`config.mk`:
```
export PLATFORM = asap7
export DESIGN_NAME = chargen
export DESIGN_NICKNAME = d
export VERILOG_FILES = /design/src/rtl/chargen_pkg.sv /design/src/rtl/chargen.sv
export SDC_FILE = /design/constraint.sdc
export NUM_CORES = 1
export LEC_CHECK = 0
export BUFFER_PORTS_ARGS = -buffer_cell BUFx2_ASAP7_75t_R
export CAP_MARGIN = 20
export CELL_PAD_IN_SITES_DETAIL_PLACEMENT = 1
export CELL_PAD_IN_SITES_GLOBAL_PLACEMENT = 1
export CORE_AREA = 1 1 5.2 5.4
export CORNER = TC
export CTS_CLUSTER_DIAMETER = 50
export CTS_CLUSTER_SIZE = 28
export DETAILED_ROUTE_END_ITERATION = 10
export DIE_AREA = 0 0 6.2 6.4
export PLACE_DENSITY = 0.88
export SLEW_MARGIN = 10
export SYNTH_ARGS = -nofsm -noshare
export SYNTH_HDL_FRONTEND = slang
export SYNTH_SLANG_ARGS = --single-unit
export TNS_END_PERCENT = 30
```
`constraint.sdc`:
```
# times in ps, capacitances in fF
create_clock -name clk -period 455 [get_ports clk]
set_input_delay 22.75 -clock clk [delete_from_list [all_inputs] [get_ports clk]]
set_output_delay 22.75 -clock clk [all_outputs]
set_load 0.5 [all_outputs]
```
`src/rtl/chargen_pkg.sv`:
```
// Shared constants for the character generator: ASCII defaults, active-low
// flag encodings and the next-character step function.
package chargen_pkg;

   localparam logic [7:0] ASCII_A = 8'h61;
   localparam logic [7:0] ASCII_Z = 8'h7A;

   typedef enum logic {
      AL_TRUE  = 1'b0,
      AL_FALSE = 1'b1
   } act_low_e;

   // Wraps to first once the last character of the range has been shown.
   function automatic logic [7:0] next_char(
      input logic [7:0] cur,
      input logic [7:0] first,
      input logic [7:0] last
   );
      if (cur == last) begin
         return first;
      end
      return cur + 8'd1;
   endfunction

endpackage

```
`src/rtl/chargen.sv`:
```
// ASCII character generator: presents FIRSTCHAR..LASTCHAR in order, advancing
// one character per completed ready/valid handshake.
module chargen
   import chargen_pkg::*;
#(
   parameter logic [7:0] FIRSTCHAR = ASCII_A,
   parameter logic [7:0] LASTCHAR  = ASCII_Z
) (
   input  logic       clk,
   input  logic       n_rst,
   input  logic       ready_n,
   output logic       valid_n,
   output logic [7:0] port
);

   logic       ready;
   logic       valid_q, valid_d;
   logic [7:0] char_q, char_d;

   assign ready = (ready_n == AL_TRUE);

   // valid echoes ready one cycle late, so a character is only consumed once
   // it has been presented with valid for a full cycle.
   always_comb begin
      valid_d = ready;
      char_d  = char_q;
      if (ready && valid_q) begin
         char_d = next_char(char_q, FIRSTCHAR, LASTCHAR);
      end
   end

   always_ff @(posedge clk) begin
      if (n_rst) begin
         char_q  <= FIRSTCHAR;
         valid_q <= 1'b0;
      end else begin
         char_q  <= char_d;
         valid_q <= valid_d;
      end
   end

   assign valid_n = valid_q ? AL_TRUE : AL_FALSE;
   assign port    = char_q;

endmodule

```
`asap7_excerpts/config.mk`:
```
# From asap7/config.mk (excerpt)
# A value set with ?= is a default, which the design's own settings replace.
export DONT_USE_CELLS          = *x1p*_ASAP7* *xp*_ASAP7*
export DONT_USE_CELLS          += SDF* ICG*
export PLACE_DENSITY ?= 0.60
export MIN_ROUTING_LAYER       ?= M2
export MIN_CLK_ROUTING_LAYER   ?= M4
export MAX_ROUTING_LAYER       ?= M7
```
`asap7_excerpts/tech.lef`:
```
# From asap7/lef/asap7_tech_1x_201209.lef (excerpt)
LAYER M2
  TYPE ROUTING ;
  DIRECTION HORIZONTAL ;
  WIDTH 0.018 ;
  PITCH 0.045 0.036 ;
END M2
LAYER M3
  TYPE ROUTING ;
  DIRECTION VERTICAL ;
  PITCH 0.036 ;
  WIDTH 0.018 ;
END M3
LAYER M4
  TYPE ROUTING ;
  DIRECTION HORIZONTAL ;
  PITCH 0.048 ;
  WIDTH 0.024 ;
END M4
LAYER M5
  TYPE ROUTING ;
  DIRECTION VERTICAL ;
  PITCH 0.048 ;
  WIDTH 0.024 ;
END M5
LAYER M6
  TYPE ROUTING ;
  DIRECTION HORIZONTAL ;
  PITCH 0.064 ;
  WIDTH 0.032 ;
END M6
LAYER M7
  TYPE ROUTING ;
  DIRECTION VERTICAL ;
  PITCH 0.064 ;
  WIDTH 0.032 ;
  TYPE ROUTING ;
  DIRECTION VERTICAL ;
END M7
# From asap7/lef/asap7sc7p5t_28_R_1x_220121a.lef (excerpt)
SITE asap7sc7p5t
  CLASS CORE ;
  SIZE 0.054 BY 0.270 ;
END asap7sc7p5t
```
`asap7_excerpts/setRC.tcl`:
```
# From asap7/setRC.tcl (excerpt)
# Resistance in kohm and capacitance in fF, per um of wire. Final timing uses extracted values instead.
set_layer_rc -layer M2 -resistance 4.62311E-02 -capacitance 1.84542E-01
set_layer_rc -layer M3 -resistance 3.63251E-02 -capacitance 1.53955E-01
set_layer_rc -layer M4 -resistance 2.03083E-02 -capacitance 1.89434E-01
set_layer_rc -layer M5 -resistance 1.93005E-02 -capacitance 1.71593E-01
set_layer_rc -layer M6 -resistance 1.18619E-02 -capacitance 1.76146E-01
set_layer_rc -layer M7 -resistance 1.25311E-02 -capacitance 1.47030E-01
set_wire_rc -signal -resistance 3.23151E-02 -capacitance 1.73323E-01
set_wire_rc -clock -resistance 5.13971E-02 -capacitance 1.44549E-01
```
`asap7_excerpts/cells.lib`:
```
/* Parts of the Liberty data used for synthesis and timing (excerpt, values as in the source).
   Cells: for some kinds of gate, the type with the most instances after synthesis (run 1). It also
   covers part of the worst setup path after layout (run 1). Delay tables are given for some arcs of
   that path. Where several tables fit an arc's edges, the slowest sets its delay; tables that set
   no delay on this path are left out. Units and nominal conditions, the same in each file, are
   given once. Other cells, attributes and tables are omitted. */
/* asap7/lib/NLDM/asap7sc7p5t_INVBUF_RVT_TT_nldm_220122.lib.gz */
library (asap7sc7p5t_INVBUF_RVT_TT_nldm_211120) {
  delay_model : table_lookup;
  capacitive_load_unit (1,ff);
  leakage_power_unit : "1pW";
  time_unit : "1ps";
  voltage_unit : "1V";
  input_threshold_pct_fall : 50;
  input_threshold_pct_rise : 50;
  nom_temperature : 25;
  nom_voltage : 0.7;
  output_threshold_pct_fall : 50;
  output_threshold_pct_rise : 50;
  slew_lower_threshold_pct_fall : 10;
  slew_lower_threshold_pct_rise : 10;
  slew_upper_threshold_pct_fall : 90;
  slew_upper_threshold_pct_rise : 90;
  operating_conditions (PVT_0P7V_25C) {
    process : 1;
    temperature : 25;
    voltage : 0.7;
  }
  cell (INVx1_ASAP7_75t_R) {
    area : 0.04374;
    leakage_power () {
      value : 51.1588;
    }
    pin (Y) {
      direction : output;
      function : "!A";
      max_capacitance : 46.08;
    }
    pin (A) {
      direction : input;
      capacitance : 0.619928;
    }
  }
}
/* asap7/lib/NLDM/asap7sc7p5t_OA_RVT_TT_nldm_211120.lib.gz */
library (asap7sc7p5t_OA_RVT_TT_nldm_211120) {
  lu_table_template (delay_template_7x7_x1) {
    variable_1 : input_net_transition;
    variable_2 : total_output_net_capacitance;
  }
  cell (OAI21x1_ASAP7_75t_R) {
    area : 0.11664;
    pin (Y) {
      direction : output;
      function : "(!A1 * !A2) + (!B)";
      max_capacitance : 46.08;
      timing () {
        related_pin : "B";
        timing_sense : negative_unate;
        timing_type : combinational;
        when : "(!A1 * A2)";
        cell_rise (delay_template_7x7_x1) {
          index_1 ("5, 10, 20, 40, 80, 160, 320");
          index_2 ("0.72, 1.44, 2.88, 5.76, 11.52, 23.04, 46.08");
          values ( \
            "5.88369, 7.38164, 10.3578, 16.1743, 27.6714, 50.6539, 96.2304", \
            "7.60253, 9.22537, 12.1412, 17.976, 29.5605, 52.441, 97.9558", \
            "10.0604, 12.2765, 15.8883, 21.7398, 33.3176, 56.1454, 101.611", \
            "13.3827, 16.5399, 21.5145, 29.0774, 40.9278, 63.4128, 109.339", \
            "17.9001, 22.2885, 29.1687, 39.7426, 55.1024, 79.0053, 123.973", \
            "23.9921, 30.0369, 39.4875, 54.3169, 75.889, 107.361, 154.853", \
            "32.6278, 40.5544, 53.4187, 73.6242, 103.975, 147.918, 211.22" \
          );
        }
      }
    }
    pin (A1) {
      direction : input;
      capacitance : 1.1124;
    }
    pin (A2) {
      direction : input;
      capacitance : 0.952497;
    }
    pin (B) {
      direction : input;
      capacitance : 1.25069;
    }
  }
}
/* asap7/lib/NLDM/asap7sc7p5t_SEQ_RVT_TT_nldm_220123.lib */
library (asap7sc7p5t_SEQ_RVT_TT_nldm_220123) {
  lu_table_template (delay_template_7x7) {
    variable_1 : input_net_transition;
    variable_2 : total_output_net_capacitance;
  }
  cell (DFFHQNx1_ASAP7_75t_R) {
    area : 0.2916;
    leakage_power () {
      value : 229.737;
    }
    pin (QN) {
      direction : output;
      function : "IQN";
      max_capacitance : 46.08;
      timing () {
        related_pin : "CLK";
        timing_sense : non_unate;
        timing_type : rising_edge;
        cell_fall (delay_template_7x7) {
          index_1 ("5, 10, 20, 40, 80, 160, 320");
          index_2 ("0.72, 1.44, 2.88, 5.76, 11.52, 23.04, 46.08");
          values ( \
            "45.3965, 50.6291, 58.9449, 71.3712, 92.0028, 130.155, 205.035", \
            "47.1353, 52.3665, 60.6831, 73.1098, 93.7363, 131.906, 206.78", \
            "50.4067, 55.6394, 63.9543, 76.3841, 97.0178, 135.181, 210.049", \
            "56.0443, 61.2689, 69.5821, 82.014, 102.663, 140.816, 215.688", \
            "63.7522, 69.0054, 77.3232, 89.7627, 110.403, 148.556, 223.446", \
            "74.2208, 79.4393, 87.7537, 100.194, 120.85, 159.017, 233.905", \
            "88.24, 93.4425, 101.744, 114.199, 134.848, 173.039, 247.907" \
          );
        }
      }
    }
    pin (CLK) {
      direction : input;
      capacitance : 0.474736;
    }
    pin (D) {
      direction : input;
      capacitance : 0.558822;
    }
    ff (IQN,IQNN) {
      clocked_on : "CLK";
      next_state : "!D";
    }
  }
}
/* asap7/lib/NLDM/asap7sc7p5t_SIMPLE_RVT_TT_nldm_211120.lib.gz */
library (asap7sc7p5t_SIMPLE_RVT_TT_nldm_211120) {
  cell (NOR3x1_ASAP7_75t_R) {
    area : 0.16038;
    leakage_power () {
      value : 93.686;
    }
    pin (Y) {
      direction : output;
      function : "(!A * !B * !C)";
      max_capacitance : 46.08;
    }
    pin (A) {
      direction : input;
      capacitance : 1.31584;
    }
    pin (B) {
      direction : input;
      capacitance : 1.27821;
    }
    pin (C) {
      direction : input;
      capacitance : 1.2352;
    }
  }
  cell (OR3x1_ASAP7_75t_R) {
    area : 0.08748;
    leakage_power () {
      value : 98.7865;
    }
    pin (Y) {
      direction : output;
      function : "(A) + (B) + (C)";
      max_capacitance : 46.08;
    }
    pin (A) {
      direction : input;
      capacitance : 0.591509;
    }
    pin (B) {
      direction : input;
      capacitance : 0.553062;
    }
    pin (C) {
      direction : input;
      capacitance : 0.553348;
    }
  }
}
```
======== Yosys cells after proc, flatten, opt, wreduce, memory -nomap -nowiden ========
Cells that the tools add are included.
word-level totals
  bits of input ports ..................... 3
  word-level logic and storage cells ...... 11
  output and inout port bits .............. 9
  flip-flop bits (word level) ............. 9
operators by class
  $add $sub $neg .......................... 1
  reduce and logical (&&, ||, !) cells .... 1
  equal/unequal tests ..................... 1
  muxes and demuxes ....................... 5
  bitwise gates (word level) .............. 1
operator list
  kind                                                              count
  8-bit two-way mux                                                 2
  8-bit by 1-bit adder with 8-bit output (second input constant)    1
  8-bit by 7-bit == test with 1-bit output (second input constant)  1
  1-bit two-way mux                                                 3
  1-bit logical AND                                                 1
  1-bit inverter                                                    1

======== Longest topological paths before layout ========
Gate-level depths: netlist (run 1).
  depth in word-level cells ............... 4
  gate-level depth with buffers ........... 5
  gate-level depth less buffers ........... 3

======== Least setup slack after synthesis (run 1) ========
Ideal clock, no wire load.
  path kind ............................... flip-flop to flip-flop
  from .................................... register valid_q
  to ...................................... register char_q[7] (netlist: port[7])
  arrival ................................. 201.7 ps
  slack ................................... 232.2 ps
  data required time ...................... 433.8 ps
  buffers on the path ..................... 1
  clock period less this slack ............ 222.8 ps
  setup time .............................. 21.2 ps
  stages on the path, launching flop included .. 5
  cell sequence ........................... DFFHQNx1 OR5x1 BUFx3 OR5x1 OAI21x1
between the ends
  longest elaborated chain between the ends .. 1
RTL lines
  element                 RTL line       RTL
  from (decl)             chargen.sv:17  logic valid_q, valid_d;
  from (signal assigned)  chargen.sv:38  valid_q <= valid_d;
  1-bit logical AND       chargen.sv:27  if (ready && valid_q) begin
  to (signal assigned)    chargen.sv:37  char_q <= char_d;
  to (decl)               chargen.sv:18  logic [7:0] char_q, char_d;
Every way passes these cells.
A chain may end at the register's enable or synchronous reset.

======== Final worst setup path (run 1) ========
  from .................................... register char_q[0] (netlist: port[0])
  to ...................................... register char_q[7] (netlist: port[7])
between the ends
  longest elaborated chain between the ends .. 4
  elaborated cells between the ends (all ways) .. 5
  those cells by class .................... add/sub (1); eq/ne (1); mux (3)
RTL lines
  element                                                                         RTL line           RTL
  branches (longest 3 deep; another with 8-bit by 1-bit adder with 8-bit output)  -
  8-bit two-way mux *                                                             chargen_pkg.sv:22  return cur + 8'd1;
Mark *: on every way between the ends. The select of a mux whose other input is x is not followed.

======== Use of the excerpt's cells after synthesis (run 1) ========
instances and area
  cell type                      count  area (um^2)
  DFFHQNx1                       9      2.624
  INVx1                          9      0.394
  OR3x1                          4      0.350
  NOR3x1                         3      0.481
  OAI21x1                        3      0.350
  types not in the excerpt (17)  25     2.712
  total                          53     6.911

======== Slew, load and delay along the final worst setup path (run 1) ========
Loads are pin plus wire capacitance. Wire resistance can move a delay away from a plain table lookup.
launch
  path kind ............................... flip-flop to flip-flop
  clock arrival at the launching flip-flop .. 39.3 ps
arcs
  cell type  arc        edge in and out  input wire delay (ps)  slew at the input (ps)  load capacitance (fF)  arc delay (ps)  arrival at the output (ps)
  DFFHQNx1   CLK -> QN  rise -> fall     0.0                    20.3                    6.24                   78.1            117.4
  OR5x1      C -> Y     fall -> fall     0.2                    57.8                    5.57                   75.6            193.2
  OR5x1      E -> Y     fall -> fall     0.4                    51.5                    1.32                   56.8            250.4
  OAI21x1    B -> Y     fall -> rise     0.1                    21.2                    0.67                   10.1            260.6
at the end point
  arrival ................................. 260.7 ps
  data required time ...................... 480.6 ps
  slack ................................... 219.9 ps

==> results of run 1 <==
## path summary, 6_finish.rpt
path / to / startpoint / slack, ps / cells after the start
hold reg to reg: port[6] / port[6] / 75 / 2
setup / recovery: port[7] / port[0] / 220 / 3
hold / removal: valid_q / ready_n / 6 / 2
setup reg to reg: port[7] / port[0] / 220 / 3
## critical path: stages, from the launching register on
cell,delay (ps)
DFFHQNx1,78
OR5x1,76
OR5x1,57
OAI21x1,10
## layer usage
layer | part of all wire | vias up | routed length (µm)
M6 | 0 | 0 | 0
M7 | 0 | - | 0
M2 | 0.38 | 264 | 45
M5 | 0.060 | 0 | 7
M3 | 0.46 | 24 | 54
M1 | - | 204 | -
M4 | 0.085 | 9 | 10
## logic make-up after synthesis
| kind of cell | count (synthesis) |
|---|---|
| DFF | 9 |
| and+or+nand+nor | 23 |
| AOI/OAI and AO/OA | 7 |
| xor gates and xnor gates | 1 |
| buffers and inverters | 13 |
## through the flow
step	total power (W)	hold slack, ps	area [µm²]
5_1_grt	0.0000461	7.45	8.56
3_5_place_dp	0.0000283	43.3	8.19
4_1_cts	0.0000451	6.26	8.56
3_3_place_gp	0.0000282	43.1	8.19
6_report	0.0000451	5.95	8.56
2_1_floorplan	0.0000278	18.2	6.91
## where the power goes
group	internal (W)	total [W]	switching [W]
clock network	0.00000889	0.0000175	0.00000866
registers	0.0000239	0.0000248	0.000000952
logic	0.00000130	0.00000274	0.00000144
total	0.0000340	0.0000451	0.0000110
## cell usage after synthesis
cell type and number:
OR3x1 4, DFFHQNx1 9, AND4x2 1, OR4x2 1
INVx1 9, AND5x1 1, AOI21x1 1, BUFx3 1
OAI21x1 3, AO21x1 2, NOR3x1 3, AND3x1 2
OA31x2 1, OR2x2 2, NOR2x1 1, OR5x1 3
NAND2x1 3, BUFx2 1, XNOR2x2 1, AND4x1 1
BUFx6f 2, AND2x2 1
## flip-flops by register name (all words and copies together) (netlist names)
signal   cells
valid_q      1
port         8
## cell type report
class                      count  share of cell area
multi-input combinational     31               0.402
inverter                       9              0.0460
timing repair buffer          12               0.102
tap                           32               0.109
clock buffer                   4              0.0341
sequential                     9               0.307
## cells in the final DEF, fill, tap and decap left out
cell type,count
AND2x2,1
AND3x1,2
AND4x1,1
AND4x2,1
AND5x1,1
AO21x1,2
AOI21x1,1
BUFx2,16
DFFHQNx1,9
INVx1,9
NAND2x1,3
NOR2x1,1
NOR3x1,3
OA31x2,1
OAI21x1,3
OR2x2,2
OR3x1,4
OR4x2,1
OR5x1,3
XNOR2x2,1
==> summary.txt, run 1 <==
Floorplan
  • DIE AREA: 39.7 µm²
  • Placeable Area: 18.0 µm²
  • # IOs: 12
  • Starting Density: 0.385
  • Row count: 16
  • Die Width: 6.20 µm
  • Die height: 6.40 µm

Detailed routing
  • Routed length per instance: approximately 1.2 µm
  • Initial DRC count: 2
  • Vias per cell: between 5 and 6
  • Routed Antenna Nets: 0
  • Final wirelength: around 120 µm
  • DRC Markers: 0
  • Vias: 501
  • Pre-antenna DRT Iters: 2

Job
  • Max-cap violations: 0

Global routing
  • Overflow after GRT: 0
  • M3 Usage GRT: 0.0722
  • Vias in the first global route: 516
  • M4 GRT Util: 0.0238
  • Total GRT Usage: 0.0425
  • Grt peak-use layer: M2
  • First-pass GRT wire length: 210 µm
  • M2 Use GR: 0.0959
  • Largest net degree at the start of global routing: 8

Placed design
  • Gp weighted congestion: 0.490
  • Port bufs: 11
  • Placed Cells: 92
  • Post-DP HPWL: around 90 µm
  • Dpl ws: 218 ps

Final layout
  • Final Util: 0.476
  • Multi-input gate area: 3.44 µm²
  • Fillcell total: 130
  • P&R area growth vs syn: 23.8%
  • Non-Filler Instances: 97
  • Proportion of layout cells with a drive suffix above 1: 0.354
  • Diode count: 0
  • Nets@finish: approximately 70
  • Register area: 2.62 µm²

Synth
  • XOR/XNOR share of the synthesized area: 0.0232
  • Syn. warnings: 1
  • Compound-Gate Fraction of Synth Area: 0.124
  • Post-synth top area cell: DFFHQNx1
  • Largest cells by area after synthesis: DFFHQNx1, NOR3x1, INVx1, OAI21x1, OR3x1
  • Largest family of logic cells by synthesized area: simple AND/OR/NAND/NOR gates
  • Synthesized Nets: 56
  • Simple-Gate Fraction of Synth Area: 0.350
  • Synthesized flop and latch total: 9
  • Library cells used by synthesis: 22
  • Mapped Avg Cell Area: 0.130 µm²
  • Syn Inst Count: 53
  • Area share of fa/ha/maj cells after synthesis: 0
  • Syn Std Cell Area: 6.91 µm²
  • Post-synth top area share: 0.380
  • Sequential share of the synthesized area: 0.380

Timing
  • Post-route minimum period: 235 ps
  • Final setup violation count: 0
  • Hold violation count in the final report: 0
  • Final clock skew: ~3.1 ps
  • Slew HR: 0.789
  • Final worst setup slack: ~220 ps
  • Least-Margin Pin Slew: between 60 and 70 ps
  • Final max-slew violation count: 0
  • Setup TNS: 0 ps
  • RSZ-0062 raised after global routing: false
  • Fmax: ~4300 MHz
  • Final period util: 0.517

Clock network
  • Root buffer cell: BUFx2
  • Worst-path clk slew: between 20 and 25 ps
  • H-Tree Level Count: 1
  • CTS Sinks: 9
  • # Post-CTS Setup Buffers: 0
  • Worst skew pair latency: 39 ps
  • CTS tree: built
  • Number of hold buffers added after cts: 1
  • Clock Tree Buf Depth: 2
  • Cts bufs inserted: 3
  • Resized Gates After CTS: 0

Power
  • Power per cell area: 5270 nW/µm²
  • Leakage: 7.14 nW
  • Max VDD drop: approximately 0.0013 V

Worst setup path
  • CP Capture Type: flop
  • Element type at the critical path start: flop
  • Worst EP arrival: 261 ps
  • CP Class: reg -> reg
  • CP Max Fanout: 7
  • Critical Path RT: 481 ps

Min path
  • Min-Delay Path Class: in -> reg

Outcome
  • Status: finished clean
No activity file was read; power rests on OpenSTA's default activity.
==> run 2, diff against run 1 <==
Settings changed: CORE_AREA 1 1 5.2 5.4 to 1 1 5.3 5.5, DIE_AREA 0 0 6.2 6.4 to 0 0 6.3 6.5, PLACE_DENSITY 0.88 to 0.85.
Clock period 455 ps to 220 ps, I/O delays scaled along.
==> summary.txt, run 2 (synthesis results as in run 1) <==
Worst setup path
  • Worst path slowest cell: OR5x1 (was DFFHQNx1)
  • Cell family with most CP delay: simple AND/OR/NAND/NOR gates (unchanged)
  • Start point of the critical path: port[1] (was port[0])
  • Worst path bufs/invs: 0 (unchanged)
  • Slowest stage delay, CP: 70 ps (was 78 ps)
  • Cell Chain, Critical Path: OR5x1 -> OR5x1 -> OAI21x1 (unchanged)
  • Crit Reg-Reg Startpoint: port[1] (was port[0])
  • R2R depth: 3 (unchanged)
  • Worst path depth: 3 (unchanged)
  • Critical Path RT: 248 ps (was 481 ps)
  • Flop2flop setup slack: 20 ps (was 220 ps)
  • Element type at the critical path start: flop (unchanged)
  • CP Max Fanout: 6 (was 7)
  • Worst EP arrival: 228 ps (was 261 ps)
  • CP Class: reg -> reg (unchanged)
  • CP Capture Type: flop (unchanged)
  • Most frequent CP cell: OR5x1 (unchanged)

Floorplan
  • Die Width: 6.30 µm (was 6.20 µm)
  • Row count: 16 (unchanged)
  • Die height: 6.50 µm (was 6.40 µm)
  • DIE AREA: 41.0 µm² (was 39.7 µm²)
  • # IOs: 12 (unchanged)
  • Placeable Area: 18.4 µm² (was 18.0 µm²)
  • Starting Density: 0.375 (was 0.385)

Clock network
  • CTS Sinks: 9 (unchanged)
  • Worst skew pair latency: 39 ps (about the same)
  • H-Tree Level Count: 1 (unchanged)
  • Clock Tree Buf Depth: 2 (unchanged)
  • Worst-path clk slew: 19 ps (was 20 ps)
  • Cts bufs inserted: 3 (unchanged)
  • Resized Gates After CTS: 0 (unchanged)
  • Root buffer cell: BUFx2 (unchanged)
  • CTS tree: built (unchanged)

Final layout
  • Diode count: 0 (unchanged)
  • Leading cell type in the layout, fill and taps excluded: BUFx2 (unchanged)
  • P&R area growth vs syn: 30.0% (was 23.8%)
  • Most frequent cells in the layout: BUFx2, INVx1, DFFHQNx1 (unchanged)
  • Nets@finish: 74 (was 69)
  • Proportion of layout cells with a drive suffix above 1: 0.400 (was 0.354)
  • Max reg flops: 8 (unchanged)

Detailed routing
  • DRC Markers: 0 (unchanged)
  • Vias: 512 (was 501)
  • Vias per cell: 5.02 (was 5.16)
  • Final wirelength: 127 µm (was 117 µm)
  • Routed length per instance: 1.25 µm (was 1.21 µm)
  • Pre-antenna DRT Iters: 2 (unchanged)
  • Routed Antenna Nets: 0 (unchanged)
  • Initial DRC count: 2 (unchanged)

Timing
  • Post-route minimum period: 200 ps (was 235 ps)
  • Slew HR: 0.785 (was 0.789)
  • Hold violation count in the final report: 0 (unchanged)
  • Final max-slew violation count: 0 (unchanged)
  • Final clock skew: 2.25 ps (was 3.14 ps)
  • RSZ-0062 raised after global routing: false (unchanged)
  • Final setup violation count: 0 (unchanged)
  • Least-Margin Pin Slew: 68.8 ps (was 67.6 ps)
  • Setup TNS: 0 ps (unchanged)
  • Final period util: 0.908 (was 0.517)
  • Fin Hold WS: 11.7 ps (was 5.95 ps)
  • Fmax: 5010 MHz (was 4250 MHz)

Outcome
  • Status: finished clean (unchanged)

Global routing
  • Overflow after GRT: 0 (unchanged)
  • Largest net degree at the start of global routing: 8 (unchanged)
  • First-pass GRT wire length: 219 µm (was 210 µm)
  • Vias in the first global route: 529 (was 516)
  • Total GRT Usage: 0.0435 (was 0.0425)

Power
  • Power per cell area: 10500 nW/µm² (was 5270 nW/µm²)
  • Leakage: 7.90 nW (was 7.14 nW)
  • Max VDD drop: 0.00286 V (was 0.00133 V)

Placed design
  • Post-DP HPWL: 101 µm (was 92.4 µm)
  • Gp weighted congestion: 0.478 (was 0.490)
  • Port bufs: 11 (unchanged)

Job
  • Max-cap violations: 0 (unchanged)

Min path
  • Hold path cells: 3 (was 2)
  • HP Start: ready_n (unchanged)
  • Min-Delay Path Class: in -> reg (unchanged)
-- run 2: cell types whose count changed in the layout (fill, tap and decap cells not counted), sizes merged --
cell  previous run  this run
BUF             16        21
-- run 2: stage by stage --
step	setup slack, ps	utilization	instance area, µm²	power, W	std cells
after floorplan	-2.27	-	6.91	0.0000574	53
after global placement	18.2	0.464	8.54	0.0000598	96
after detailed placement	16.0	0.464	8.54	0.0000599	96
after CTS	20.6	0.487	8.98	0.0000949	102
after global routing	14.2	0.487	8.98	0.0000973	102
final	20.2	0.487	8.98	0.0000947	102
-- run 2: path summary, 6_finish.rpt --
kind | to
setup / recovery | port[7]
hold / removal | port[0]
setup reg to reg | port[7]
hold reg to reg | port[6]
-- run 2: worst reg2reg max path: stages, from the launching register on --
cell      delay [ps]
DFFHQNx1          54
OR5x1             70
OR5x1             56
OAI21x1           10
-- run 2: final cells by class --
cell class / instances / area, µm²
fill: 147 / 9.45
multi-input combinational: 31 / 3.44
sequential: 9 / 2.62
timing repair buffer: 17 / 1.30
tap: 32 / 0.933
inverter: 9 / 0.394
clock buffer: 4 / 0.292
-- run 2: where the power goes --
| part | switching [W] | internal [W] | total, W |
|---|---|---|---|
| Combinational | 0.00000490 | 0.00000398 | 0.00000888 |
| Clock | 0.0000176 | 0.0000184 | 0.0000360 |
| Sequential | 0.000000462 | 0.0000494 | 0.0000498 |
-- run 2: timing repair --
| action | in CTS | in global routing |
|---|---|---|
| endpoints found under the hold margin | 2 | 0 |
| hold buffers | 2 | 0 |
| setup buffers | 0 | 0 |
-- run 2: layer usage --
metal / vias to the layer above / share of wire / wire (µm) / global-route usage
M1: 214 / - / - / -
M5: 0 / 0.039 / 5 / 0.0211
M7: - / 0 / 0 / 0
M2: 267 / 0.41 / 52 / 0.0919
M3: 20 / 0.46 / 59 / 0.0752
M4: 11 / 0.079 / 10 / 0.0270
M6: 0 / 0 / 0 / 0
==> run 3, diff against run 2 <==
Settings changed: BUFFER_PORTS_ARGS -buffer_cell BUFx2_ASAP7_75t_R to -buffer_cell BUFx3_ASAP7_75t_R.
==> summary.txt, run 3 (synthesis results as in run 1) <==
Floorplan
  • Starting Density: 0.375 (unchanged)
  • Die Width: 6.30 µm (unchanged)
  • DIE AREA: 41.0 µm² (unchanged)
  • # IOs: 12 (unchanged)
  • Row count: 16 (unchanged)
  • Placeable Area: 18.4 µm² (unchanged)
  • Die height: 6.50 µm (unchanged)

Detailed routing
  • Routed Antenna Nets: 0 (unchanged)
  • Final wirelength: 130 µm (was 127 µm)
  • Vias per cell: 5.06 (was 5.02)
  • Vias: 516 (was 512)
  • Initial DRC count: 1 (was 2)
  • Routed length per instance: 1.27 µm (was 1.25 µm)
  • Pre-antenna DRT Iters: 2 (unchanged)
  • DRC Markers: 0 (unchanged)
  • M4 WL: 13 µm (was 10 µm)
  • Top routing layer used: M5 (unchanged)
  • M3 routed WL: 60 µm (was 59 µm)
  • Wl on M2: 51 µm (was 52 µm)

Final layout
  • Register area: 2.62 µm² (unchanged)
  • Multi-input gate area: 3.44 µm² (unchanged)
  • Leading cell type in the layout, fill and taps excluded: BUFx3 (was BUFx2)
  • Non-Filler Instances: 102 (unchanged)
  • Max reg flops: 8 (unchanged)
  • Diode count: 0 (unchanged)
  • Fillcell total: 142 (was 147)
  • Nets@finish: 74 (unchanged)
  • Proportion of layout cells with a drive suffix above 1: 0.400 (unchanged)
  • P&R area growth vs syn: 32.3% (was 30.0%)
  • Most frequent cells in the layout: BUFx3, INVx1, DFFHQNx1 (was BUFx2, INVx1, DFFHQNx1)

Min path
  • Hold path cells: 3 (unchanged)
  • Worst hold path endpoint: valid_q (was port[0])
  • HP Start: ready_n (unchanged)
  • Min-Delay Path Class: in -> reg (unchanged)

Worst setup path
  • Flop2flop setup slack: 19 ps (was 20 ps)
  • Critical Path RT: 246 ps (was 248 ps)
  • R2R depth: 3 (unchanged)
  • Worst EP arrival: 227 ps (was 228 ps)
  • CP Max Fanout: 6 (unchanged)
  • Crit Reg-Reg Startpoint: port[1] (unchanged)
  • CP Class: reg -> reg (unchanged)
  • Element type at the critical path start: flop (unchanged)
  • RR Endpoint: port[7] (unchanged)
  • CP Capture Type: flop (unchanged)

Clock network
  • H-Tree Level Count: 1 (unchanged)
  • Number of hold buffers added after cts: 2 (unchanged)
  • Resized Gates After CTS: 0 (unchanged)
  • CTS Sinks: 9 (unchanged)
  • Worst-path clk slew: 17 ps (was 19 ps)
  • Clock Tree Buf Depth: 2 (unchanged)
  • # Post-CTS Setup Buffers: 0 (unchanged)
  • CTS tree: built (unchanged)
  • Cts bufs inserted: 3 (unchanged)
  • Worst skew pair latency: 39 ps (about the same)
  • Root buffer cell: BUFx2 (unchanged)

Power
  • Pwr Total: 0.0000943 W (was 0.0000947 W)
  • Max VDD drop: 0.00322 V (was 0.00286 V)
  • NetSw: 0.0000219 W (was 0.0000229 W)
  • Power per cell area: 10300 nW/µm² (was 10500 nW/µm²)
  • Sw Ratio: 0.233 (was 0.242)
  • Clock network power share: 0.370 (was 0.380)
  • Leakage: 8.53 nW (was 7.90 nW)
  • Logic pwr share: 0.101 (was 0.094)
  • Internal power: 0.0000723 W (was 0.0000717 W)
  • Sequential Power Share: 0.530 (was 0.526)

Job
  • Max-cap violations: 0 (unchanged)

Global routing
  • Largest net degree at the start of global routing: 8 (unchanged)
  • Overflow after GRT: 0 (unchanged)
  • First-pass GRT wire length: 222 µm (was 219 µm)
  • Total GRT Usage: 0.0442 (was 0.0435)
  • Vias in the first global route: 501 (was 529)

Timing
  • Slew HR: 0.783 (was 0.785)
  • Least-Margin Pin Slew: 69.4 ps (was 68.8 ps)
  • Final max-slew violation count: 0 (unchanged)
  • Final clock skew: 2.51 ps (was 2.25 ps)
  • Post-route minimum period: 201 ps (was 200 ps)
  • RSZ-0062 raised after global routing: false (unchanged)
  • Final period util: 0.914 (was 0.908)
  • Final setup violation count: 0 (unchanged)
  • Hold violation count in the final report: 0 (unchanged)
  • Fmax: 4970 MHz (was 5010 MHz)

Placed design
  • Placed Cells: 96 (unchanged)
  • Gp weighted congestion: 0.464 (was 0.478)
  • Port bufs: 11 (unchanged)
  • Post-DP HPWL: 105 µm (was 101 µm)

Outcome
  • Status: finished clean (unchanged)
[run 3: power groups by stage]
stage | Combinational [W] | Sequential [W] | Clock [W]
2_1_floorplan | 0.00000502 | 0.0000524 | 0
3_3_place_gp | 0.00000889 | 0.0000515 | 0
3_5_place_dp | 0.00000898 | 0.0000516 | 0
4_1_cts | 0.00000956 | 0.0000499 | 0.0000352
5_1_grt | 0.0000100 | 0.0000499 | 0.0000374
6_report | 0.00000949 | 0.0000499 | 0.0000349
[run 3: critical path: stages, from the launching register on]
cell and delay [ps]:
DFFHQNx1 53, OR5x1 70, OR5x1 56, OAI21x1 10
[run 3: area by class of cell]
cell class                      count  share of cell area
Timing Repair Buffer               17               0.159
Inverter                            9              0.0431
Sequential cell                     9               0.287
Multi-Input combinational cell     31               0.376
Clock buffer                        4              0.0319
Tap cell                           32               0.102
[run 3: worst max path at each step]
stage / startpoint / end / slack (ps) / depth (start not counted)
after floorplan: valid_q / port[7] / -2 / 4
after global placement: port[1] / port[7] / 18 / 3
after detailed placement: port[1] / port[7] / 14 / 3
after CTS: port[1] / port[7] / 18 / 3
after global routing: port[1] / port[7] / 12 / 3
final: port[1] / port[7] / 19 / 3
[run 3: routing by layer]
layer	GRT usage	up-vias
M7	0	-
M6	0	0
M5	0.0127	0
M4	0.0350	9
M3	0.0823	28
M2	0.0872	265
M1	-	214
[run 3: through the flow]
step | area, µm² | TNS (ps) | utilization | hold slack, ps | setup WS [ps]
2_1_floorplan | 6.91 | -2.27 | - | 6.50 | -2.27
3_3_place_gp | 8.70 | 0 | 0.472 | 27.9 | 18.1
3_5_place_dp | 8.70 | 0 | 0.472 | 28.1 | 14.5
4_1_cts | 9.14 | 0 | 0.496 | 7.46 | 18.2
5_1_grt | 9.14 | 0 | 0.496 | 7.36 | 11.9
6_report | 9.14 | 0 | 0.496 | 7.90 | 19.0
